--- config.mk ---
export PLATFORM = ihp-sg13g2
export DESIGN_NAME = logic_unit_8_bits_arbiter
export DESIGN_NICKNAME = d
export VERILOG_FILES = /design/src/rtl/logic_unit_8_bits_arbiter.sv
export SDC_FILE = /design/constraint.sdc
export NUM_CORES = 1
export LEC_CHECK = 0
export BUFFER_PORTS_ARGS = -buffer_cell sg13g2_buf_2
export CAP_MARGIN = 5
export CORE_ASPECT_RATIO = 1.25
export CORE_MARGIN = 18
export CORE_UTILIZATION = 47
export CTS_CLUSTER_DIAMETER = 120
export DETAILED_ROUTE_END_ITERATION = 10
export PLACE_DENSITY_LB_ADDON = 0.08
export SLEW_MARGIN = 20
export SYNTH_ARGS = -nofsm -noshare
export SYNTH_HDL_FRONTEND = slang
export SYNTH_SLANG_ARGS = --single-unit
--- constraint.sdc ---
create_clock -name clk -period 1.2 [get_ports clk]
set_input_delay 0.06 -clock clk [delete_from_list [all_inputs] [get_ports clk]]
set_output_delay 0.06 -clock clk [all_outputs]
set_load 0.02 [all_outputs]
--- src/rtl/logic_unit_8_bits_arbiter.sv ---
// logic_unit_8_bits_arbiter
// Shares one external gate-level 8-bit logic unit (NOT/AND/OR/XOR) between
// two valid/ready requesters. Round-robin arbitration picks a requester in
// IDLE. Its operands are held on the datapath for EXEC_CYCLES edges. The
// result is then returned on one response channel, tagged with the owner id.
// Optional build macro: LU_SELF_CHECK_EN -- adds an internal reference model
// and a sticky check_err flag that is raised when the external unit's result
// disagrees with the model at the capture edge.
module logic_unit_8_bits_arbiter #(
  parameter int WIDTH       = 8,
  parameter int EXEC_CYCLES = 1
) (
  input  logic             clk,
  input  logic             rst_n,
  input  logic             req0_valid,
  output logic             req0_ready,
  input  logic [1:0]       req0_op,
  input  logic [WIDTH-1:0] req0_a,
  input  logic [WIDTH-1:0] req0_b,
  input  logic             req1_valid,
  output logic             req1_ready,
  input  logic [1:0]       req1_op,
  input  logic [WIDTH-1:0] req1_a,
  input  logic [WIDTH-1:0] req1_b,
  output logic [1:0]       lu_op,
  output logic [WIDTH-1:0] lu_a,
  output logic [WIDTH-1:0] lu_b,
  input  logic [WIDTH-1:0] lu_s,
  output logic             resp_valid,
  input  logic             resp_ready,
  output logic             resp_id,
  output logic [WIDTH-1:0] resp_data,
  output logic             busy,
  output logic             check_err
);

  localparam int               CNT_W    = (EXEC_CYCLES > 1) ? $clog2(EXEC_CYCLES) : 1;
  localparam logic [CNT_W-1:0] CNT_LOAD = CNT_W'(EXEC_CYCLES - 1);

  typedef enum logic [1:0] {
    IDLE = 2'd0,
    EXEC = 2'd1,
    RESP = 2'd2
  } state_t;

  state_t           r_state;
  state_t           w_state_next;
  logic             r_last_grant;
  logic             r_owner;
  logic [CNT_W-1:0] r_cnt;
  logic [1:0]       r_lu_op;
  logic [WIDTH-1:0] r_lu_a;
  logic [WIDTH-1:0] r_lu_b;
  logic             r_resp_valid;
  logic             r_resp_id;
  logic [WIDTH-1:0] r_resp_data;

  logic             w_grant0;
  logic             w_grant1;
  logic             w_accept;
  logic             w_capture;
  logic             w_resp_done;
  logic [1:0]       w_sel_op;
  logic [WIDTH-1:0] w_sel_a;
  logic [WIDTH-1:0] w_sel_b;

  // State register.
  // NOTE: sequential state uses non-blocking (<=) so every flop samples pre-edge values.
  always_ff @(posedge clk or negedge rst_n) begin
    if (!rst_n) r_state <= IDLE;
    else        r_state <= w_state_next;
  end

  // Round-robin grant, offered only in IDLE and never while reset is held.
  // NOTE: every always_comb output is given a default first, so no latch is inferred.
  always_comb begin
    w_grant0 = 1'b0;
    w_grant1 = 1'b0;
    if ((r_state == IDLE) && rst_n) begin
      if (req0_valid && req1_valid) begin
        w_grant0 = r_last_grant;
        w_grant1 = ~r_last_grant;
      end else begin
        w_grant0 = req0_valid;
        w_grant1 = req1_valid;
      end
    end
  end

  // A grant is only ever given to a valid requester, so grant means handshake.
  assign w_accept    = w_grant0 | w_grant1;
  assign w_capture   = (r_state == EXEC) && (r_cnt == '0);
  assign w_resp_done = (r_state == RESP) && resp_ready;
  assign w_sel_op    = w_grant1 ? req1_op : req0_op;
  assign w_sel_a     = w_grant1 ? req1_a  : req0_a;
  assign w_sel_b     = w_grant1 ? req1_b  : req0_b;

  // Next-state selection.
  always_comb begin
    w_state_next = r_state;
    unique case (r_state)
      IDLE:    if (w_accept)  w_state_next = EXEC;
      EXEC:    if (w_capture) w_state_next = RESP;
      RESP:    if (resp_ready) w_state_next = IDLE;
      default: w_state_next = IDLE;
    endcase
  end

  // Operand latch, grant history, settle counter and response registers.
  always_ff @(posedge clk or negedge rst_n) begin
    if (!rst_n) begin
      r_last_grant <= 1'b1;
      r_owner      <= 1'b0;
      r_cnt        <= '0;
      r_lu_op      <= '0;
      r_lu_a       <= '0;
      r_lu_b       <= '0;
      r_resp_valid <= 1'b0;
      r_resp_id    <= 1'b0;
      r_resp_data  <= '0;
    end else begin
      if (w_accept) begin
        r_lu_op      <= w_sel_op;
        r_lu_a       <= w_sel_a;
        r_lu_b       <= w_sel_b;
        r_owner      <= w_grant1;
        r_last_grant <= w_grant1;
        r_cnt        <= CNT_LOAD;
      end else if ((r_state == EXEC) && (r_cnt != '0)) begin
        r_cnt <= r_cnt - CNT_W'(1);
      end

      if (w_capture) begin
        r_resp_data  <= lu_s;
        r_resp_id    <= r_owner;
        r_resp_valid <= 1'b1;
      end else if (w_resp_done) begin
        r_resp_valid <= 1'b0;
      end
    end
  end

  assign req0_ready = w_grant0;
  assign req1_ready = w_grant1;
  assign lu_op      = r_lu_op;
  assign lu_a       = r_lu_a;
  assign lu_b       = r_lu_b;
  assign resp_valid = r_resp_valid;
  assign resp_id    = r_resp_id;
  assign resp_data  = r_resp_data;
  assign busy       = (r_state != IDLE);

`ifdef LU_SELF_CHECK_EN
  logic [WIDTH-1:0] w_expected;
  logic             r_check_err;

  // Reference result computed from the operands currently on the datapath.
  always_comb begin
    w_expected = '0;
    case (r_lu_op)
      2'b00:   w_expected = ~r_lu_a;
      2'b01:   w_expected = r_lu_a & r_lu_b;
      2'b10:   w_expected = r_lu_a | r_lu_b;
      default: w_expected = r_lu_a ^ r_lu_b;
    endcase
  end

  // Sticky mismatch flag, evaluated only at the capture edge.
  always_ff @(posedge clk or negedge rst_n) begin
    if (!rst_n)                                r_check_err <= 1'b0;
    else if (w_capture && (lu_s != w_expected)) r_check_err <= 1'b1;
  end

  assign check_err = r_check_err;
`else
  assign check_err = 1'b0;
`endif

endmodule

==> results.py, run 1 <==
metrics = {
    "min_path": {
        "hold_path_class": "input port to flop",
        "hold-path-cell-count": 3,
    },
    "clock_network": {
        "clk_latency_ns": 0.22,
        "clk_pin_slew_ns": 0.04,
        "cts.path.max_buffers": 2,
        "htreeDepth": 3,
        "cts_buffers": 9,
        "clock-sinks": 33,
        "cts_root_buf": "buf_4",
        "cts_tree": "done",
    },
    "drt": {
        "first_pass_iters": 4,
        "drt-vias-per-instance": 5.17,
        "post-route-drc-count": 0,
        "wire_per_inst_um": 24.4,
        "vias": 1335,
        "routed_wl_um": 6300,
        "drt_iter0_markers": 76,
        "detail-route-antenna-nets": 0,
    },
    "finish": {
        "antennaDiodeCount": 0,
        "nFillCells": 285,
        "layout-drive-gt1-share_pct": 37.6,
        "fin_nets": 302,
        "stdcell_count": 258,
        "final_common_cell": "buf_2",
        "layout_common_cells": "buf_2 (81), dfrbpq_1 (33), inv_1 (28)",
        "area_growth_pct": 40.0,
    },
    "placement": {
        "placement.io_buffers": 79,
        "dp_hpwl_um": 5070,
        "globalplace.congestion": 0.549,
        "placedCellCount": 234,
    },
    "power": {
        "p_leak_nw": 139,
        "p_switching_w": 0.00106,
        "seq_power_share_pct": 56.7,
        "p_int_w": 0.00293,
        "power.share.switching_pct": 26.6,
        "peakVddDrop_uv": 8010,
        "powerDensity_nw_per_um2": 1060,
        "power_frac_clock_pct": 14.1,
        "comb_power_share_pct": 29.2,
    },
    "logic_synthesis": {
        "syn_area_per_cell_um2": 18.2,
        "synth.distinct_cells": 22,
        "syn-instance-count": 148,
        "yosysSeqAreaShare_pct": 60.2,
        "synth-seq-cells": 33,
        "syn_area_um2": 2690,
        "synthesis.nets": 197,
        "synth_warnings": 1,
    },
    "die": {
        "dieArea_um2": 12500,
        "die_y_um": 121,
        "tap_cells": 0,
        "io_pins": 81,
        "die_w_um": 104,
        "rows": 22,
        "start_util_pct": 48.1,
        "core-area_um2": 5590,
    },
    "worst_setup_path": {
        "critPathLaunchType": "flop",
        "reg2reg_setup_slack_ns": 0.13,
        "crit_fanout": 8,
        "critPathMaxStageDelay_ns": 0.20,
        "rr_startpoint": "r_state[1]$_DFFE_PN0P_",
        "cp_cell_sequence": "nor2_2 -> nand4_1 -> buf_2 -> inv_8 -> buf_4 -> buf_8",
        "crit_family": "buffers and inverters",
        "cp.buffers_inverters": 4,
        "endpoint": "req1_ready",
        "cp-end-kind": "output pin",
        "worstPathRequired_ns": 1.14,
        "path_depth": 6,
        "cpMaxStageDelayCell": "dfrbpq_1",
        "rr_worst_depth": 5,
        "reg2reg_to": "resp_data[1]$_DFFE_PN0P_",
        "worstSetupPathType": "flop to output pin",
        "worst_ep_arrival_time_ns": 1.02,
        "startpoint": "r_state[0]$_DFFE_PN0P_",
    },
    "timing": {
        "finalCriticalPeriod_ns": 1.08,
        "hold_viol": 0,
        "tightest_slew_ns": 0.281,
        "maxSlewHeadroom_pct": 88.8,
        "rsz0062_at_grt": "false",
        "setup_tns_ns": 0,
        "fmax_mhz": 927,
        "drv_fanout": 0,
        "setup_violations": 0,
        "skew_ns": 0.00365,
        "final_max_slew_viol_count": 0,
        "timing.final.crit_share_pct": 89.9,
    },
    "grt": {
        "grt_pass1_wl_um": 9210,
        "antenna_found_initial": 0,
        "grt-ovfl-total": 0,
        "grt_pass1_vias": 1375,
        "grt_max_degree": 9,
        "grt_usage_pct": 7.18,
    },
    "run": {
        "max-cap-violations": 0,
    },
    "run_status": {
        "status": "finished, final reports clean",
    },
}
power by group through the flow:
stage / clock network, W / registers [W] / logic (W)
2_1_floorplan: 0 / 0.00250 / 0.000408
3_3_place_gp: 0 / 0.00227 / 0.00113
3_5_place_dp: 0 / 0.00228 / 0.00116
4_1_cts: 0.000573 / 0.00227 / 0.00116
5_1_grt: 0.000621 / 0.00231 / 0.00127
6_report: 0.000561 / 0.00226 / 0.00117
timing repair:
item                                    CTS  global route
hold buffers                              2             5
setup buffers                             0             1
endpoints found under the setup margin    0             1
hold endpoints to repair                  2             5
gates resized for setup                   0             3
synthesized netlist by cell type:
cell	instances	area [µm²]
buf_1	3	21.8
inv_8	1	18.1
nand3_1	1	9.07
a22oi_1	18	195
buf_8	1	23.6
nor2_1	2	14.5
tielo	1	7.26
or2_1	2	18.1
nand2b_1	1	9.07
and4_1	1	14.5
nor3_1	1	9.07
and3_1	1	12.7
buf_4	1	14.5
a21oi_1	18	163
buf_2	5	45.4
mux2_1	9	163
o21ai_1	3	27.2
nor2_2	1	10.9
nand4_1	1	10.9
inv_1	21	114
dfrbpq_1	33	1620
nand2_1	23	167
flip-flops by register name (all words and copies together), names as in the netlist, 2 cells and up:
register	flops
lu_op	2
lu_b	8
lu_a	8
r_state	2
resp_data	8
metrics by stage:
step / instance area (µm²) / hold slack (ns) / setup WS, ns / util [%] / power, W
2_1_floorplan: 2690 / 0.157 / 0.334 / - / 0.00290
3_3_place_gp: 3450 / 0.228 / 0.158 / 61.7 / 0.00340
3_5_place_dp: 3450 / 0.234 / 0.115 / 61.7 / 0.00344
4_1_cts: 3650 / 0.000149 / 0.0207 / 65.3 / 0.00401
5_1_grt: 3760 / 0.00150 / 0.0105 / 67.3 / 0.00419
6_report: 3760 / 0.0110 / 0.121 / 67.3 / 0.00399
worst reg2reg max path: cells and delay by family (launching register included):
| family | cells | stage delay (ns) |
|---|---|---|
| buf+inv | 2 | 0.31 |
| simple gates | 2 | 0.24 |
| mux | 1 | 0.21 |
| flops | 1 | 0.20 |
routing by layer:
metal   vias up  global-route usage, %  wire [µm]
Metal5        -                      0          0
Metal4        0                      0         80
Metal3       18                   10.3       2660
Metal2      585                   19.8       3560
Metal1      732                      -          -
kinds of logic after synthesis:
group / Yosys count / synth area share [%]
and+or+nand+nor: 34 / 10.3
other: 1 / 0.270
AOI/OAI and AO/OA: 39 / 14.4
muxes: 9 / 6.08
DFF: 33 / 60.2
buffers and inverters: 32 / 8.85
layout make-up:
| cell class | instances | area, µm² | share of cell area (%) |
|---|---|---|---|
| repair buffers | 104 | 1010 | 26.9 |
| multi-input cells | 82 | 826 | 21.9 |
| clock inverters | 7 | 38.1 | 1.01 |
| tie cells | 1 | 7.26 | 0.193 |
| inverters | 22 | 132 | 3.52 |
| flip-flops and latches | 33 | 1620 | 43.0 |
| clock buffers | 9 | 131 | 3.47 |
how the worst min path moves through the flow:
stage	slack, ns	startpoint	end
3_5_place_dp	0.23	req0_op[0]	lu_op[0]$_DFFE_PN0P_
2_1_floorplan	0.16	rst_n	lu_a[0]$_DFFE_PN0P_
4_1_cts	0.0001	req0_a[2]	lu_a[2]$_DFFE_PN0P_
6_report	0.01	req0_b[1]	lu_b[1]$_DFFE_PN0P_
3_3_place_gp	0.23	req0_a[1]	lu_a[1]$_DFFE_PN0P_
5_1_grt	0.001	req0_a[4]	lu_a[4]$_DFFE_PN0P_
Power figures use the tool's default switching activity.
==> inputs of run 2 (changes only) <==
--- a/config.mk
+++ b/config.mk
@@ -7,9 +7,11 @@
 export LEC_CHECK = 0
 export BUFFER_PORTS_ARGS = -buffer_cell sg13g2_buf_2
 export CAP_MARGIN = 5
+export CELL_PAD_IN_SITES_DETAIL_PLACEMENT = 2
+export CELL_PAD_IN_SITES_GLOBAL_PLACEMENT = 2
 export CORE_ASPECT_RATIO = 1.25
 export CORE_MARGIN = 18
-export CORE_UTILIZATION = 47
+export CORE_UTILIZATION = 29
 export CTS_CLUSTER_DIAMETER = 120
 export DETAILED_ROUTE_END_ITERATION = 10
 export PLACE_DENSITY_LB_ADDON = 0.08
==> run 2 against run 1 <==
  * Via count up 5.2%
  * Design area is 0.14% higher
  * Die area increased by 40%
  * Combinational power about the same
  * Cell count up 1.9%
  * Total power is 0.65% higher
  * Critical endpoint unchanged
  * Global-route usage shrank 1.2 points
  * Flip-flop and latch count unchanged
  * Critical path depth did not move
  * Highest routed layer unchanged
  * Register-to-register slack about the same
  * Worst setup slack worse by 0.0094 ns
  * Fmax shrank 0.86%
  * Critical path type unchanged
==> results.py, run 2 (same netlist as run 1, synthesis figures left out) <==
metrics = {
    "finish": {
        "fin_nets": 307,
        "layout-drive-gt1-share_pct": 35.7,
        "final_common_cell": "buf_2",
        "area_growth_pct": 40.2,
        "layout_common_cells": "buf_2 (81), dfrbpq_1 (33), inv_1 (28)",
        "fin_util_pct": 41.7,
        "antennaDiodeCount": 0,
        "nFillCells": 632,
    },
    "die": {
        "start_util_pct": 29.7,
        "rows": 28,
        "io_pins": 81,
        "dieArea_um2": 17500,
        "die_y_um": 144,
        "die_w_um": 122,
        "core-area_um2": 9040,
        "tap_cells": 0,
    },
    "worst_setup_path": {
        "worst_ep_arrival_time_ns": 1.03,
        "cp-end-kind": "output pin",
        "worstSetupPathType": "flop to output pin",
        "crit_fanout": 8,
        "critPathLaunchType": "flop",
        "startpoint": "r_state[0]$_DFFE_PN0P_",
        "worstPathRequired_ns": 1.14,
        "rr_startpoint": "r_state[0]$_DFFE_PN0P_",
    },
    "timing": {
        "final_max_slew_viol_count": 0,
        "maxSlewHeadroom_pct": 90.2,
        "setup_tns_ns": 0,
        "rsz0062_at_grt": "false",
        "setup_violations": 0,
        "drv_fanout": 0,
        "tightest_slew_ns": 0.246,
        "finalCriticalPeriod_ns": 1.09,
        "fin_ws_ns": 0.112,
        "whs_ns": 0.00842,
        "fmax_mhz": 919,
        "timing.final.crit_share_pct": 90.7,
        "skew_ns": 0.00431,
        "hold_viol": 0,
    },
    "drt": {
        "wire_per_inst_um": 28.4,
        "first_pass_iters": 4,
        "drt_iter0_markers": 50,
        "drt-vias-per-instance": 5.34,
        "post-route-drc-count": 0,
        "detail-route-antenna-nets": 0,
        "routed_wl_um": 7470,
        "vias": 1404,
    },
    "placement": {
        "globalplace.congestion": 0.511,
        "placement.io_buffers": 79,
        "dp_slack_ns": 0.0730,
        "dp_hpwl_um": 6020,
    },
    "grt": {
        "busiest_layer": "Metal2",
        "metal3_usage_pct": 9.25,
        "grt-ovfl-total": 0,
        "grtUsagemetal4_pct": 0,
        "grt_usage_pct": 6.00,
        "antenna_found_initial": 0,
        "grtUsagemetal2_pct": 15.4,
        "grt_max_degree": 9,
        "grt_pass1_wl_um": 10900,
        "grt_pass1_vias": 1554,
    },
    "clock_network": {
        "cts.path.max_buffers": 2,
        "htreeDepth": 3,
        "clk_pin_slew_ns": 0.04,
        "clk_latency_ns": 0.22,
        "cts_tree": "done",
        "cts_buffers": 9,
        "cts_root_buf": "buf_4",
        "clock-sinks": 33,
    },
    "power": {
        "powerDensity_nw_per_um2": 1070,
        "power_w": 0.00402,
        "p_leak_nw": 341,
        "peakVddDrop_uv": 6060,
    },
    "min_path": {
        "hold_start": "req0_a[4]",
        "hold_path_class": "input port to flop",
    },
    "run": {
        "max-cap-violations": 0,
    },
    "run_status": {
        "status": "finished, final reports clean",
    },
}
run 2: cell count changes in the layout (fill, tap and decap cells not counted):
cell / previous run / this run
buf_4: 13 / 11
buf_1: 11 / 19
buf_8: 1 / 0
run 2: per-layer routing:
layer / routed length [µm] / up-vias
Metal1: - / 743
Metal2: 4250 / 651
Metal5: 0 / -
Metal3: 3180 / 10
Metal4: 33 / 0
run 2: final cells by class:
class	instances	area [µm²]	share of cell area, %
repair buffers	109	1020	27.0
multi-input cells	82	826	21.9
clock inverters	7	38.1	1.01
inverters	22	132	3.52
tie cells	1	7.26	0.193
clock buffers	9	131	3.47
flip-flops and latches	33	1620	42.9
run 2: worst paths after layout:
| path | depth (start not counted) | slack, ns | to |
|---|---|---|---|
| max | 6 | 0.11 | req1_ready |
| min | 3 | 0.008 | lu_a[4]$_DFFE_PN0P_ |
| max reg2reg | 7 | 0.12 | lu_op[1]$_DFFE_PN0P_ |
| min reg2reg | 2 | 0.29 | lu_b[3]$_DFFE_PN0P_ |
| max in group asynchronous | 3 | 0.60 | resp_data[0]$_DFFE_PN0P_ |
| min in group asynchronous | 1 | 0.05 | r_last_grant$_DFFE_PN1P_ |
run 2: timing repair:
| item | CTS | global route |
|---|---|---|
| hold buffers | 3 | 4 |
| resized for setup | 1 | 3 |
| endpoints found under the setup margin | 1 | 1 |
| pin swaps | 0 | 1 |
| setup buffers | 0 | 4 |
| endpoints found under the hold margin | 3 | 4 |
run 2: stage by stage:
step / area (µm²) / std cells
after floorplan: 2690 / 148
after global placement: 3440 / 236
after detailed placement: 3440 / 236
after CTS: 3660 / 255
after global routing: 3770 / 263
final: 3770 / 263
run 2: critical path, stage by stage (launching register included):
cell,delay (ns)
dfrbpq_1,0.21
nor2_2,0.09
nand4_1,0.12
buf_2,0.13
inv_8,0.04
buf_4,0.11
buf_4,0.11
run 2: power by group:
part,switching (W),internal (W)
clock network,0.000281,0.000292
logic,0.000661,0.000529
registers,0.000150,0.00211
total,0.00109,0.00293
